### src/rtl/frame_wr_ctrl.sv
`default_nettype none
// ============================================================================
// frame_wr_ctrl
// Checks AXI4-Stream video framing, packs RGB888 to RGB444, writes the frame
// memory and hands completed frames to the reader through ping-pong banks.
// Revision: 1.0
// ============================================================================
module frame_wr_ctrl #(
   parameter int H_ACTIVE = 640,
   parameter int V_ACTIVE = 480,
   parameter int ADDR_W   = 19
) (
   input  logic              clk,
   input  logic              rst,
   output logic              s_axis_video_tready,
   input  logic [23:0]       s_axis_video_tdata,
   input  logic              s_axis_video_tvalid,
   input  logic              s_axis_video_tuser,
   input  logic              s_axis_video_tlast,
   output logic              mem_we,
   output logic              mem_wbank,
   output logic [ADDR_W-1:0] mem_waddr,
   output logic [11:0]       mem_wdata,
   output logic              rd_bank,
   input  logic              rd_frame_done,
   output logic              frame_done,
   output logic              err_pulse,
   output logic [15:0]       err_count,
   output logic              busy
);

   localparam int PIX_W  = (H_ACTIVE > 1) ? $clog2(H_ACTIVE) : 1;
   localparam int LINE_W = (V_ACTIVE > 1) ? $clog2(V_ACTIVE) : 1;
   localparam logic [PIX_W-1:0]  PIX_LAST  = PIX_W'(H_ACTIVE - 1);
   localparam logic [LINE_W-1:0] LINE_LAST = LINE_W'(V_ACTIVE - 1);

   localparam logic [1:0] IDLE   = 2'd0;
   localparam logic [1:0] ACTIVE = 2'd1;
   localparam logic [1:0] DROP   = 2'd2;

   logic [1:0]        state_q, state_d;
   logic [PIX_W-1:0]  pix_q, pix_d;
   logic [LINE_W-1:0] line_q, line_d;
   logic [ADDR_W-1:0] addr_q, addr_d;
   logic              wr_bank_q, wr_bank_d;
   logic              rd_bank_q, rd_bank_d;
   logic              full_q, full_d;
   logic              mem_we_q, mem_we_d;
   logic              mem_wbank_q, mem_wbank_d;
   logic [ADDR_W-1:0] mem_waddr_q, mem_waddr_d;
   logic [11:0]       mem_wdata_q, mem_wdata_d;
   logic              frame_done_q, frame_done_d;
   logic              err_pulse_q, err_pulse_d;
   logic [15:0]       err_count_q, err_count_d;

   logic              beat;
   logic              do_write;
   logic              do_err;
   logic              swap;
   logic              eol_pix;
   logic [ADDR_W-1:0] wr_addr;

   // Low nibbles are discarded by the RGB444 packing.
   logic unused_low_bits;
   assign unused_low_bits = ^{s_axis_video_tdata[19:16], s_axis_video_tdata[11:8],
                              s_axis_video_tdata[3:0]};

   assign s_axis_video_tready = ~rst;
   assign beat                = s_axis_video_tvalid & s_axis_video_tready;
   assign eol_pix             = (pix_q == PIX_LAST);

   always_comb begin
      state_d      = state_q;
      pix_d        = pix_q;
      line_d       = line_q;
      addr_d       = addr_q;
      wr_bank_d    = wr_bank_q;
      rd_bank_d    = rd_bank_q;
      full_d       = full_q;
      mem_we_d     = 1'b0;
      mem_wbank_d  = mem_wbank_q;
      mem_waddr_d  = mem_waddr_q;
      mem_wdata_d  = mem_wdata_q;
      frame_done_d = 1'b0;
      err_pulse_d  = 1'b0;
      err_count_d  = err_count_q;
      do_write     = 1'b0;
      do_err       = 1'b0;
      wr_addr      = addr_q;

      // Swap is resolved before the beat so a coincident SOF lands in the new bank.
      swap = rd_frame_done & full_q & (state_q != ACTIVE);
      if (swap) begin
         wr_bank_d = ~wr_bank_q;
         rd_bank_d = ~rd_bank_q;
         full_d    = 1'b0;
      end

      if (beat) begin
         if (s_axis_video_tuser) begin
            if (state_q == ACTIVE) begin
               do_err = 1'b1;
            end else begin
               full_d = 1'b0;
            end
            do_write = 1'b1;
            wr_addr  = '0;
            pix_d    = PIX_W'(1);
            line_d   = '0;
            state_d  = ACTIVE;
         end else if (state_q == ACTIVE) begin
            if (s_axis_video_tlast != eol_pix) begin
               do_err  = 1'b1;
               state_d = DROP;
            end else begin
               do_write = 1'b1;
               if (eol_pix) begin
                  pix_d = '0;
                  if (line_q == LINE_LAST) begin
                     frame_done_d = 1'b1;
                     full_d       = 1'b1;
                     state_d      = IDLE;
                  end else begin
                     line_d = line_q + LINE_W'(1);
                  end
               end else begin
                  pix_d = pix_q + PIX_W'(1);
               end
            end
         end
      end

      if (do_write) begin
         mem_we_d    = 1'b1;
         mem_wbank_d = wr_bank_d;
         mem_waddr_d = wr_addr;
         mem_wdata_d = {s_axis_video_tdata[23:20], s_axis_video_tdata[15:12],
                        s_axis_video_tdata[7:4]};
         addr_d      = wr_addr + ADDR_W'(1);
      end

      if (do_err) begin
         err_pulse_d = 1'b1;
         if (err_count_q != 16'hFFFF) begin
            err_count_d = err_count_q + 16'd1;
         end
      end
   end

   always_ff @(posedge clk) begin
      if (rst) begin
         state_q      <= IDLE;
         pix_q        <= '0;
         line_q       <= '0;
         addr_q       <= '0;
         wr_bank_q    <= 1'b0;
         rd_bank_q    <= 1'b1;
         full_q       <= 1'b0;
         mem_we_q     <= 1'b0;
         mem_wbank_q  <= 1'b0;
         mem_waddr_q  <= '0;
         mem_wdata_q  <= '0;
         frame_done_q <= 1'b0;
         err_pulse_q  <= 1'b0;
         err_count_q  <= '0;
      end else begin
         state_q      <= state_d;
         pix_q        <= pix_d;
         line_q       <= line_d;
         addr_q       <= addr_d;
         wr_bank_q    <= wr_bank_d;
         rd_bank_q    <= rd_bank_d;
         full_q       <= full_d;
         mem_we_q     <= mem_we_d;
         mem_wbank_q  <= mem_wbank_d;
         mem_waddr_q  <= mem_waddr_d;
         mem_wdata_q  <= mem_wdata_d;
         frame_done_q <= frame_done_d;
         err_pulse_q  <= err_pulse_d;
         err_count_q  <= err_count_d;
      end
   end

   assign mem_we     = mem_we_q;
   assign mem_wbank  = mem_wbank_q;
   assign mem_waddr  = mem_waddr_q;
   assign mem_wdata  = mem_wdata_q;
   assign rd_bank    = rd_bank_q;
   assign frame_done = frame_done_q;
   assign err_pulse  = err_pulse_q;
   assign err_count  = err_count_q;
   assign busy       = (state_q == ACTIVE);

endmodule
`default_nettype wire

### config.mk
export PLATFORM = ihp-sg13g2
export DESIGN_NAME = frame_wr_ctrl
export DESIGN_NICKNAME = d
export VERILOG_FILES = /design/src/rtl/frame_wr_ctrl.sv
export SDC_FILE = /design/constraint.sdc
export NUM_CORES = 1
export LEC_CHECK = 0
export ABC_AREA = 1
export BUFFER_PORTS_ARGS = -buffer_cell sg13g2_buf_4
export CAP_MARGIN = 20
export CORE_UTILIZATION = 51
export CTS_CLUSTER_DIAMETER = 50
export DETAILED_ROUTE_END_ITERATION = 8
export PLACE_DENSITY = 0.77
export SYNTH_ARGS = -nofsm -noshare
export SYNTH_HDL_FRONTEND = slang
export SYNTH_SLANG_ARGS = --single-unit
### constraint.sdc
create_clock -name clk -period 3.75 [get_ports clk]
set_input_delay 0 -clock clk [delete_from_list [all_inputs] [get_ports clk]]
set_output_delay 0 -clock clk [all_outputs]
set_load 0.02 [all_outputs]
==> results of run 1 <==
==> critical path: stages (launching register included) <==
cell and delay [ns]:
sg13g2_dfrbpq_1 0.20, sg13g2_nand2_1 0.07, sg13g2_nor2b_1 0.08, sg13g2_nand2_1 0.07, sg13g2_nor2b_1 0.10, sg13g2_nand2_1 0.12
sg13g2_nor2b_1 0.10, sg13g2_nand4_1 0.17, sg13g2_nand2b_1 0.09, sg13g2_nand3_1 0.10, sg13g2_nand2_1 0.08, sg13g2_buf_1 0.18
sg13g2_buf_1 0.20, sg13g2_buf_1 0.19, sg13g2_buf_1 0.20, sg13g2_o21ai_1 0.11, sg13g2_a21oi_1 0.09
==> area by class of cell <==
type / instances / area share [%]
multi-input cells: 332 / 27.8
repair buffers: 122 / 14.8
inverters: 62 / 3.30
clock inverters: 2 / 0.104
clock buffers: 17 / 3.73
flip-flops and latches: 94 / 43.8
tie cells: 94 / 6.49
==> cells in the final DEF, fill, tap and decap left out <==
| cell type | instances |
|---|---|
| sg13g2_a21o_1 | 1 |
| sg13g2_a21oi_1 | 56 |
| sg13g2_a221oi_1 | 4 |
| sg13g2_and2_1 | 3 |
| sg13g2_buf_1 | 34 |
| sg13g2_buf_4 | 72 |
| sg13g2_buf_8 | 16 |
| sg13g2_dfrbpq_1 | 94 |
| sg13g2_dlygate4sd3_1 | 17 |
| sg13g2_inv_1 | 61 |
| sg13g2_inv_2 | 2 |
| sg13g2_inv_4 | 1 |
| sg13g2_nand2_1 | 48 |
| sg13g2_nand2_2 | 2 |
| sg13g2_nand2b_1 | 3 |
| sg13g2_nand3_1 | 18 |
| sg13g2_nand4_1 | 9 |
| sg13g2_nor2_1 | 62 |
| sg13g2_nor2b_1 | 23 |
| sg13g2_nor2b_2 | 2 |
| sg13g2_nor3_1 | 40 |
| sg13g2_nor3_2 | 5 |
| sg13g2_nor4_1 | 2 |
| sg13g2_o21ai_1 | 51 |
| sg13g2_tiehi | 94 |
| sg13g2_xnor2_1 | 1 |
| sg13g2_xor2_1 | 2 |
==> power breakdown <==
group | total [mW] | switching, mW | internal [mW]
clock | 0.562 | 0.239 | 0.323
combinational | 0.134 | 0.0777 | 0.0563
sequential | 1.40 | 0.0111 | 1.39
total | 2.10 | 0.327 | 1.77
==> worst paths after layout <==
path | from | to | slack, ns | cells past startpoint
max reg2reg | pix_q[0] | mem_wdata[5] | 1.46 | 16
min reg2reg | mem_waddr[11] | mem_waddr[11] | 0.29 | 2
min | s_axis_video_tlast | state_q[1] | 0.05 | 5
max | pix_q[0] | mem_wdata[5] | 1.46 | 16
==> synthesized netlist by cell type <==
| cell | count |
|---|---|
| sg13g2_dfrbpq_1 | 94 |
| sg13g2_nor2_1 | 62 |
| sg13g2_inv_1 | 59 |
| sg13g2_a21oi_1 | 56 |
| sg13g2_o21ai_1 | 51 |
| sg13g2_nand2_1 | 48 |
| sg13g2_nor3_1 | 40 |
| sg13g2_nor2b_1 | 23 |
| sg13g2_nand3_1 | 18 |
| sg13g2_buf_1 | 9 |
| sg13g2_nand4_1 | 9 |
| sg13g2_buf_2 | 8 |
| sg13g2_buf_4 | 6 |
| sg13g2_nor3_2 | 5 |
| sg13g2_a221oi_1 | 4 |
| sg13g2_and2_1 | 3 |
| sg13g2_nand2b_1 | 3 |
| sg13g2_inv_2 | 2 |
| sg13g2_nand2_2 | 2 |
| sg13g2_nor2b_2 | 2 |
| sg13g2_nor4_1 | 2 |
| sg13g2_xor2_1 | 2 |
| sg13g2_a21o_1 | 1 |
| sg13g2_buf_8 | 1 |
| sg13g2_inv_4 | 1 |
| sg13g2_tiehi | 1 |
| sg13g2_xnor2_1 | 1 |
==> registers in the layout (all words and copies together) (netlist names), 2 cells and up <==
signal,count
err_count,16
state_q,2
mem_wdata,12
pix_q,10
mem_waddr,19
addr_q,19
line_q,9
==> per-layer routing <==
metal | vias up | global-route usage (%) | wire length [µm]
Metal1 | 2094 | - | -
Metal2 | 1655 | 20.4 | 8050
Metal3 | 52 | 12.0 | 5950
Metal4 | 0 | 0 | 272
Metal5 | - | 0 | 0
==> kinds of logic (layout without fill, tap and decap cells) <==
group | count (synthesis) | count (layout) | synth area share, %
AND/OR/NAND/NOR | 217 | 217 | 22.6
flip-flops | 94 | 94 | 56.7
other | 1 | 94 | 0.0893
buffers and inverters | 86 | 203 | 7.32
XOR/XNOR | 3 | 3 | 0.536
AO/OA/AOI/OAI | 112 | 112 | 12.8
==> results_tabular.tex, run 1 <==
\begin{tabular}{lr}
\hline
Metric & Value \\
\hline
\multicolumn{2}{l}{\textbf{Floorplan}} \\
Top-level port count & 84 \\
Starting density of the core & 51.8\% \\
Core Footprint & 15700 µm² \\
Die Width & 161 µm \\
Area enclosed by the die boundary & 26000 µm² \\
Tapcell count & 0 \\
Vertical die dimension & 161 µm \\
Number of standard-cell rows in the floorplan & 33 \\
\multicolumn{2}{l}{\textbf{Synth}} \\
Fraction of post-synthesis cell area in the top cell type by area & 56.7\% \\
Proportion of synthesized chip area in sequential cells & 56.7\% \\
Cell types occupying the most area after synthesis & sg13g2\_dfrbpq\_1 57\%, sg13g2\_a21oi\_1 6.2\%, sg13g2\_o21ai\_1 5.7\% \\
Yosys synthesis warning count & 1 \\
Synth Cell Area & 8130 µm² \\
Synth unique cells & 27 \\
Flip-flop and latch count after synthesis & 94 \\
Mean instance size in the synthesized netlist & 15.8 µm² \\
Leading area contributor after synthesis & sg13g2\_dfrbpq\_1 \\
Cells after Synth & 513 \\
\multicolumn{2}{l}{\textbf{Pwr}} \\
Leakage & 388 nW \\
Final total power & 2.10 mW \\
Max IR drop VDD & 3.34 mV \\
Power density of the placed cells & 200 nW/µm² \\
\multicolumn{2}{l}{\textbf{Timing}} \\
Max\_slew headroom & 87.7\% \\
Skew final & 0.00408 ns \\
Tcrit/Tclk final & 61.0\% \\
Final Slew Violations & 0 \\
Number of endpoints with negative hold slack in the final report & 0 \\
Finish-stage setup viols & 0 \\
Worst path setup slack after routing & 1.46 ns \\
Final hold slack & 0.0475 ns \\
Setup TNS & 0 ns \\
RSZ-0062 raised after global routing & no \\
Slew of the pin with the lowest slew margin & 0.308 ns \\
Post-route minimum period & 2.29 ns \\
Number of max-fanout violations in the final report & 1 \\
Max Clk Rate & 437 MHz \\
\multicolumn{2}{l}{\textbf{Clock tree}} \\
Number of buffers on the longest clock path & 2 \\
Number of buffers created by CTS & 17 \\
Insertion delay to the later sink of the worst-skew pair & 0.33 ns \\
CTS HTree Levels & 4 \\
Count of clock tree sinks & 94 \\
Post-CTS setup buffers & 0 \\
Cts hold-fix bufs & 17 \\
Clock slew at the register clock pins of the worst setup and hold paths & 0.04 ns \\
TritonCTS clock tree & done \\
Number of gates resized after CTS & 0 \\
Cell at the root of the clock tree & sg13g2\_buf\_4 \\
\multicolumn{2}{l}{\textbf{Setup path}} \\
Crit path arrival time & 2.49 ns \\
Critical path type & reg2reg \\
Type of origin of the critical path & register \\
Required time at the endpoint of the critical path & 3.95 ns \\
Biggest fanout along the worst timing path & 8 \\
Setup crit end kind & register \\
\multicolumn{2}{l}{\textbf{Finish}} \\
Multi-input gate area in the final layout & 2920 µm² \\
Final Core Density & 67.0\% \\
Number of nets in the layout & 753 \\
Final instance count without filler cells & 723 \\
Fill cell total of the finished layout & 762 \\
Area of all placed cells without fillers & 10500 µm² \\
Count of inserted antenna diode cells & 0 \\
Area growth, synth to finish & 29.3\% \\
Share of final-layout standard cells stronger than drive strength 1 & 13.8\% \\
Footprint of the flip-flops and latches & 4600 µm² \\
\multicolumn{2}{l}{\textbf{Outcome}} \\
Status & finished, violations left \\
Failing checks & max-fanout violations \\
\multicolumn{2}{l}{\textbf{Placement}} \\
Post-placement cell area & 9830 µm² \\
Setup WS pre-CTS & 1.52 ns \\
Number of buffers inserted by port buffering & 71 \\
Post-placement cell count & 687 \\
Final Wtd Congestion & 0.485 \\
HPWL after DPL & 11100 µm \\
\multicolumn{2}{l}{\textbf{GRT}} \\
Maximum number of pins on one net before global-route repair & 17 \\
Via count of the first global-routing pass & 4013 \\
Final global-route overflow total & 0 \\
Total routing usage reported by global routing & 7.87\% \\
Initial antenna violation count & 0 \\
First-pass GRT wire length & 24100 µm \\
\multicolumn{2}{l}{\textbf{Routing}} \\
Final routed DRC violation total & 0 \\
Detailed Route WL & 14300 µm \\
Violation count after the first detailed-routing iteration & 181 \\
ANT nets after route & 0 \\
Length of the first detailed-routing pass in iterations & 4 \\
Vias post-DR & 3801 \\
Routed wire length per instance & 19.7 µm \\
Via-per-instance ratio & 5.26 \\
\multicolumn{2}{l}{\textbf{Run}} \\
Max-cap violation count & 0 \\
\multicolumn{2}{l}{\textbf{Worst hold path}} \\
Path category of the worst min-delay check & in2reg \\
\hline
\end{tabular}
Power figures use the tool's default switching activity.
==> run 2, diff against run 1 <==
==> constraint.sdc (replaced) <==
create_clock -name clk -period 2.28 [get_ports clk]
set_input_delay 0 -clock clk [delete_from_list [all_inputs] [get_ports clk]]
set_output_delay 0 -clock clk [all_outputs]
set_load 0.02 [all_outputs]
==> run 2 against run 1 <==
  * The flow still finishes with violations (max-fanout violations)
  * Die area unchanged
  * Sequential power increased by 64%
  * Clock skew increased by 0.00096 ns
  * Utilization increased by 0.15 points
  * Final area increased by 0.22%
  * Count of clock-buffer cells in the layout unchanged
  * Clock power increased by 65%
  * Hold slack improved by 0.012 ns
  * First-iteration DRC count increased by 30%
  * Sequential share of layout area decreased by 0.098 points
  * Non-clock buffer count increased by 1
  * Largest power group unchanged
==> results_tabular.tex, run 2 (synthesis gave the netlist of run 1 again) <==
\begin{tabular}{lr}
\hline
Metric & Value \\
\hline
\multicolumn{2}{l}{\textbf{Routing}} \\
Vias post-DR & 3790 (-0.29\%) \\
Length of the first detailed-routing pass in iterations & 4 (unchanged) \\
ANT nets after route & 0 (unchanged) \\
Violation count after the first detailed-routing iteration & 236 (+30\%) \\
Final routed DRC violation total & 0 (unchanged) \\
Via-per-instance ratio & 5.23 (-0.43\%) \\
Routed wire length per instance & 19.5 µm (-1.4\%) \\
Detailed Route WL & 14100 µm (-1.3\%) \\
\multicolumn{2}{l}{\textbf{Clock tree}} \\
Insertion delay to the later sink of the worst-skew pair & 0.34 ns (about the same) \\
Clock slew at the register clock pins of the worst setup and hold paths & 0.04 ns (about the same) \\
Count of clock tree sinks & 94 (unchanged) \\
Number of buffers created by CTS & 17 (unchanged) \\
CTS HTree Levels & 4 (unchanged) \\
Post-CTS setup buffers & 0 (unchanged) \\
TritonCTS clock tree & done \\
Cell at the root of the clock tree & sg13g2\_buf\_4 \\
Number of buffers on the longest clock path & 2 (unchanged) \\
\multicolumn{2}{l}{\textbf{Worst hold path}} \\
Hold Path Origin & s\_axis\_video\_tlast \\
Sink of the worst hold path & state\_q[1] \\
Path category of the worst min-delay check & in2reg \\
Number of cells traversed by the worst hold path & 5 (unchanged) \\
\multicolumn{2}{l}{\textbf{Timing}} \\
Skew final & 0.00503 ns (+0.000957 ns) \\
Max Clk Rate & 485 MHz (+11\%) \\
Max\_slew headroom & 87.0\% (-0.73 points) \\
Final Slew Violations & 0 (unchanged) \\
RSZ-0062 raised after global routing & no \\
Final hold slack & 0.0597 ns (+0.0123 ns) \\
Worst path setup slack after routing & 0.220 ns (-1.24 ns) \\
Finish-stage setup viols & 0 (unchanged) \\
Number of endpoints with negative hold slack in the final report & 0 (unchanged) \\
Number of max-fanout violations in the final report & 1 (unchanged) \\
Tcrit/Tclk final & 90.3\% (+29 points) \\
Post-route minimum period & 2.06 ns (-0.227 ns) \\
Setup TNS & 0 ns (unchanged) \\
Slew of the pin with the lowest slew margin & 0.326 ns (+0.0184 ns) \\
\multicolumn{2}{l}{\textbf{GRT}} \\
Via count of the first global-routing pass & 3846 (-4.2\%) \\
First-pass GRT wire length & 23300 µm (-3.3\%) \\
Total routing usage reported by global routing & 7.70\% (-0.17 points) \\
Maximum number of pins on one net before global-route repair & 17 (unchanged) \\
Final global-route overflow total & 0 (unchanged) \\
Initial antenna violation count & 0 (unchanged) \\
\multicolumn{2}{l}{\textbf{Run}} \\
Max-cap violation count & 0 (unchanged) \\
\multicolumn{2}{l}{\textbf{Setup path}} \\
Crit path arrival time & 2.28 ns (-0.21 ns) \\
Biggest fanout along the worst timing path & 8 (unchanged) \\
Reg-to-reg slack, setup & 0.22 ns (-1.24 ns) \\
Required time at the endpoint of the critical path & 2.50 ns (-1.45 ns) \\
Number of cells traversed by the worst register-to-register path & 15 (-1) \\
Endpoint of the worst-slack reg-to-reg timing path & line\_q[8] \\
Critical path type & reg2reg \\
Start of the worst register-to-register path & pix\_q[0] \\
Setup crit end kind & register \\
Type of origin of the critical path & register \\
\multicolumn{2}{l}{\textbf{Floorplan}} \\
Starting density of the core & 51.8\% (unchanged) \\
Core Footprint & 15700 µm² (unchanged) \\
Vertical die dimension & 161 µm (unchanged) \\
Top-level port count & 84 (unchanged) \\
Die Width & 161 µm (unchanged) \\
Tapcell count & 0 (unchanged) \\
Area enclosed by the die boundary & 26000 µm² (unchanged) \\
Number of standard-cell rows in the floorplan & 33 (unchanged) \\
\multicolumn{2}{l}{\textbf{Placement}} \\
Final Wtd Congestion & 0.487 (+0.45\%) \\
Setup WS pre-CTS & 0.283 ns (-1.24 ns) \\
Post-placement cell count & 687 (unchanged) \\
Post-placement cell area & 9840 µm² (about the same) \\
HPWL after DPL & 11000 µm (-0.52\%) \\
Number of buffers inserted by port buffering & 71 (unchanged) \\
\multicolumn{2}{l}{\textbf{Pwr}} \\
Clock share of power & 26.8\% (about the same) \\
Power density of the placed cells & 327 nW/µm² (+64\%) \\
Switching Fraction & 15.6\% (-0.053 points) \\
Sequential group share of total power & 66.8\% (about the same) \\
Leakage & 383 nW (-1.1\%) \\
Cell-internal power & 2.91 mW (+65\%) \\
Switching pwr & 0.536 mW (+64\%) \\
Comb pwr share & 6.4\% (about the same) \\
Max IR drop VDD & 9.09 mV (+170\%) \\
\multicolumn{2}{l}{\textbf{Finish}} \\
Count of inserted antenna diode cells & 0 (unchanged) \\
Final instance count without filler cells & 724 (+0.14\%) \\
Number of nets in the layout & 754 (+0.13\%) \\
Share of final-layout standard cells stronger than drive strength 1 & 14.2\% (+0.40 points) \\
Commonest cells after routing, fill and taps aside & 94 x sg13g2\_dfrbpq\_1, 94 x sg13g2\_tiehi, 72 x sg13g2\_buf\_4, 62 x sg13g2\_nor2\_1, 61 x sg13g2\_inv\_1 \\
Area of all placed cells without fillers & 10500 µm² (+0.22\%) \\
Area growth, synth to finish & 29.6\% \\
\multicolumn{2}{l}{\textbf{Outcome}} \\
Status & finished, violations left \\
Failing checks & max-fanout violations \\
\hline
\end{tabular}
==> run 2: cell types whose count changed in the layout (fill, tap and decap cells not counted), sizes merged <==
cell         before  now
dlygate4sd3      17   18
==> run 2: critical path, cell delays in order, from the launching register on <==
cell and delay, ns:
sg13g2_dfrbpq_1 0.20, sg13g2_nand2_1 0.07, sg13g2_nor2b_1 0.08, sg13g2_nand2_1 0.08, sg13g2_nor2b_1 0.08, sg13g2_nand2_1 0.10, sg13g2_nor2b_1 0.10, sg13g2_nand4_1 0.17
sg13g2_nand2b_1 0.10, sg13g2_nand3_1 0.11, sg13g2_nand2_2 0.13, sg13g2_nor3_2 0.10, sg13g2_o21ai_1 0.07, sg13g2_nand2_1 0.08, sg13g2_a21oi_1 0.08, sg13g2_dlygate4sd3_1 0.39
==> run 2: cell type report <==
type | count | area [µm²]
Multi-Input combinational cell | 332 | 2920
Inverter | 62 | 347
Tie cell | 94 | 682
Timing Repair Buffer | 123 | 1570
Sequential cell | 94 | 4600
Clock inverter | 2 | 10.9
Fill cell | 773 | 5150
Clock buffer | 17 | 392
==> run 2: what timing repair did <==
item,4_1_cts,5_1_grt
hold buffers,18,0
resized for setup,0,1
setup endpoints to repair,0,1
hold endpoints to repair,28,0
==> run 2: worst max path at each step <==
stage / from / to / slack, ns / cells after the start
after detailed placement: pix_q[0] / mem_wdata[9] / 0.28 / 15
after global routing: pix_q[0] / line_q[8] / 0.05 / 15
after global placement: pix_q[0] / mem_wdata[7] / 0.34 / 15
after floorplan: pix_q[0] / addr_q[9] / 0.74 / 15
after CTS: pix_q[0] / line_q[8] / 0.20 / 15
final: pix_q[0] / line_q[8] / 0.22 / 15
==> run 2: per-stage QoR <==
stage	power (mW)	util [%]
6_report	3.45	67.2
5_1_grt	3.57	67.2
4_1_cts	3.48	67.1
3_5_place_dp	2.53	62.7
3_3_place_gp	2.52	62.7
2_1_floorplan	2.45	-
==> run 2: power by group through the flow <==
stage	Sequential (mW)	Clock, mW	Combinational [mW]
floorplan	2.34	0	0.102
global placement	2.33	0	0.196
detailed placement	2.33	0	0.200
CTS	2.30	0.954	0.219
global route	2.31	1.02	0.244
finish	2.30	0.925	0.219
==> run 2: layer usage <==
metal	track usage, %	vias up	wire length (µm)
Metal1	-	2101	-
Metal2	20.8	1602	7960
Metal5	0	-	0
Metal3	10.9	87	5590
Metal4	0.350	0	533
==> run 3, diff against run 2 <==
--- a/config.mk
+++ b/config.mk
@@ -12,6 +12,7 @@
 export CTS_CLUSTER_DIAMETER = 50
 export DETAILED_ROUTE_END_ITERATION = 8
 export PLACE_DENSITY = 0.77
+export RECOVER_POWER = 100
 export SYNTH_ARGS = -nofsm -noshare
 export SYNTH_HDL_FRONTEND = slang
 export SYNTH_SLANG_ARGS = --single-unit
==> run 3 against run 2 <==
  * The run still ends with max-fanout violations unresolved
  * First-iteration DRC count down 2.1%
  * Highest routed layer unchanged
  * Largest cell class unchanged
  * Fmax grew 0.24%
  * Cell count stayed put
  * Non-clock buffer count is the same
==> results_tabular.tex, run 3 (synthesis gave the netlist of run 1 again) <==
\begin{tabular}{lr}
\hline
Metric & Value \\
\hline
\multicolumn{2}{l}{\textbf{Outcome}} \\
Status & finished, violations left \\
Failing checks & max-fanout violations \\
\multicolumn{2}{l}{\textbf{Clock tree}} \\
Number of buffers created by CTS & 17 (unchanged) \\
Clock slew at the register clock pins of the worst setup and hold paths & 0.04 ns (about the same) \\
Number of buffers on the longest clock path & 2 (unchanged) \\
CTS HTree Levels & 4 (unchanged) \\
Count of clock tree sinks & 94 (unchanged) \\
Cell at the root of the clock tree & sg13g2\_buf\_4 \\
Insertion delay to the later sink of the worst-skew pair & 0.33 ns (about the same) \\
TritonCTS clock tree & done \\
\multicolumn{2}{l}{\textbf{Placement}} \\
Final Wtd Congestion & 0.487 (unchanged) \\
HPWL after DPL & 11000 µm (unchanged) \\
Post-placement cell count & 687 (unchanged) \\
Number of buffers inserted by port buffering & 71 (unchanged) \\
\multicolumn{2}{l}{\textbf{Routing}} \\
Via-per-instance ratio & 5.27 (+0.77\%) \\
Length of the first detailed-routing pass in iterations & 5 (+1) \\
Vias post-DR & 3819 (+0.77\%) \\
Detailed Route WL & 14100 µm (about the same) \\
ANT nets after route & 0 (unchanged) \\
Final routed DRC violation total & 0 (unchanged) \\
Violation count after the first detailed-routing iteration & 231 (-2.1\%) \\
Routed wire length per instance & 19.4 µm (about the same) \\
\multicolumn{2}{l}{\textbf{GRT}} \\
First-pass GRT wire length & 23300 µm (unchanged) \\
Via count of the first global-routing pass & 3846 (unchanged) \\
Final global-route overflow total & 0 (unchanged) \\
Total routing usage reported by global routing & 7.70\% (unchanged) \\
Initial antenna violation count & 0 (unchanged) \\
Maximum number of pins on one net before global-route repair & 17 (unchanged) \\
\multicolumn{2}{l}{\textbf{Setup path}} \\
Library cell contributing the largest single delay on the critical path & sg13g2\_dlygate4sd3\_1 \\
Setup crit end kind & register \\
Critical path type & reg2reg \\
Endpoint of the worst-slack reg-to-reg timing path & line\_q[8] \\
CP peak stage delay & 0.39 ns (about the same) \\
Crit path arrival time & 2.27 ns (about the same) \\
Number of cells traversed by the worst register-to-register path & 15 (unchanged) \\
Reg-to-reg slack, setup & 0.23 ns (about the same) \\
Type of origin of the critical path & register \\
Library cell appearing most often on the critical path & sg13g2\_nand2\_1 \\
Start of the worst register-to-register path & pix\_q[0] \\
Required time at the endpoint of the critical path & 2.49 ns (about the same) \\
Chain of cells forming the critical path & nand2\_1 > nor2b\_1 > nand2\_1 > nor2b\_1 > nand2\_1 > nor2b\_1 > nand4\_1 > nand2b\_1 > nand3\_1 > nand2\_2 > nor3\_2 > o21ai\_1 > nand2\_1 > a21oi\_1 > dlygate4sd3\_1 \\
Biggest fanout along the worst timing path & 8 (unchanged) \\
\multicolumn{2}{l}{\textbf{Run}} \\
Max-cap violation count & 0 (unchanged) \\
\multicolumn{2}{l}{\textbf{Timing}} \\
Final Slew Violations & 0 (unchanged) \\
Number of endpoints with negative hold slack in the final report & 0 (unchanged) \\
Skew final & 0.00509 ns (+0.0000515 ns) \\
Post-route minimum period & 2.05 ns (-0.00485 ns) \\
Setup TNS & 0 ns (unchanged) \\
Number of max-fanout violations in the final report & 1 (unchanged) \\
Tcrit/Tclk final & 90.1\% (-0.21 points) \\
Slew of the pin with the lowest slew margin & 0.336 ns (+0.0102 ns) \\
Max\_slew headroom & 86.6\% (-0.41 points) \\
Max Clk Rate & 487 MHz (+0.24\%) \\
RSZ-0062 raised after global routing & no \\
Finish-stage setup viols & 0 (unchanged) \\
\multicolumn{2}{l}{\textbf{Floorplan}} \\
Starting density of the core & 51.8\% (unchanged) \\
Core Footprint & 15700 µm² (unchanged) \\
Tapcell count & 0 (unchanged) \\
Die Width & 161 µm (unchanged) \\
Vertical die dimension & 161 µm (unchanged) \\
Number of standard-cell rows in the floorplan & 33 (unchanged) \\
Area enclosed by the die boundary & 26000 µm² (unchanged) \\
Top-level port count & 84 (unchanged) \\
\multicolumn{2}{l}{\textbf{Finish}} \\
Area growth, synth to finish & 24.6\% \\
Share of final-layout standard cells stronger than drive strength 1 & 6.22\% (-8.0 points) \\
Final instance count without filler cells & 724 (unchanged) \\
Number of nets in the layout & 754 (unchanged) \\
Final Core Density & 64.6\% (-2.6 points) \\
Count of inserted antenna diode cells & 0 (unchanged) \\
Commonest cells after routing, fill and taps aside & 94 x sg13g2\_dfrbpq\_1, 94 x sg13g2\_tiehi, 87 x sg13g2\_buf\_1, 62 x sg13g2\_inv\_1, 62 x sg13g2\_nor2\_1 \\
Fill cell total of the finished layout & 816 (+5.6\%) \\
\multicolumn{2}{l}{\textbf{Pwr}} \\
Leakage & 393 nW (+2.5\%) \\
Sequential group share of total power & 67.3\% (+0.5 points) \\
Final total power & 3.42 mW (-0.74\%) \\
Clock share of power & 27.0\% (+0.2 points) \\
Power density of the placed cells & 338 nW/µm² (+3.3\%) \\
Comb pwr share & 5.8\% (-0.6 points) \\
Cell-internal power & 2.89 mW (-0.75\%) \\
Max IR drop VDD & 9.43 mV (+3.8\%) \\
Switching pwr & 0.533 mW (-0.68\%) \\
Switching Fraction & 15.6\% (about the same) \\
\multicolumn{2}{l}{\textbf{Worst hold path}} \\
Sink of the worst hold path & state\_q[1] \\
Hold Path Origin & s\_axis\_video\_tlast \\
Number of cells traversed by the worst hold path & 5 (unchanged) \\
Path category of the worst min-delay check & in2reg \\
\hline
\end{tabular}
## run 3: routing by layer
layer | up-vias | wire, µm | track usage [%] | share of wire (%)
Metal1 | 2104 | - | - | -
Metal2 | 1623 | 7800 | 20.8 | 55
Metal3 | 92 | 5620 | 10.9 | 40
Metal4 | 0 | 662 | 0.350 | 4.7
Metal5 | - | 0 | 0 | 0
## run 3: final cells by class
class / count / area [µm²] / area share [%]
clock inverters: 2 / 10.9 / 0.107
inverters: 62 / 345 / 3.40
repair buffers: 123 / 1180 / 11.6
multi-input cells: 332 / 2920 / 28.8
tie cells: 94 / 682 / 6.74
flip-flops and latches: 94 / 4600 / 45.5
clock buffers: 17 / 392 / 3.87
## run 3: worst max-delay path by stage
stage                   end  slack (ns)  startpoint  cells after the start
2_1_floorplan     addr_q[9]        0.74    pix_q[0]                     15
3_3_place_gp   mem_wdata[7]        0.34    pix_q[0]                     15
3_5_place_dp   mem_wdata[9]        0.28    pix_q[0]                     15
4_1_cts           line_q[8]        0.20    pix_q[0]                     15
5_1_grt        mem_wdata[9]        0.03    pix_q[0]                     15
6_report          line_q[8]        0.23    pix_q[0]                     15
## run 3: through the flow
stage               setup WS [ns]  cell area, µm²  hold slack (ns)
finish                      0.225           10100           0.0636
global route               0.0257           10100           0.0666
CTS                         0.205           10500           0.0344
detailed placement          0.283            9840            0.178
global placement            0.344            9840            0.176
floorplan                   0.737            8800            0.127
## run 3: repair_timing
item | CTS | global route
endpoints found under the hold margin | 28 | 0
setup buffers | 0 | 0
hold buffers | 18 | 0
endpoints found under the setup margin | 0 | 1
resized for setup | 0 | 1
## run 3: worst max-delay path, delay by kind of cell (launching register included)
family	cells	cell delay [ns]
flip-flops	1	0.20
AO/OA/AOI/OAI	2	0.15
AND/OR/NAND/NOR	12	1.19
buffers and inverters	1	0.39
## run 3: power groups by stage
stage                     combinational, mW  sequential (mW)  clock, mW
after floorplan                       0.102             2.34          0
after global placement                0.196             2.33          0
after detailed placement              0.200             2.33          0
after global routing                  0.223             2.30       1.02
after CTS                             0.219             2.30      0.954
final                                 0.197             2.30      0.923
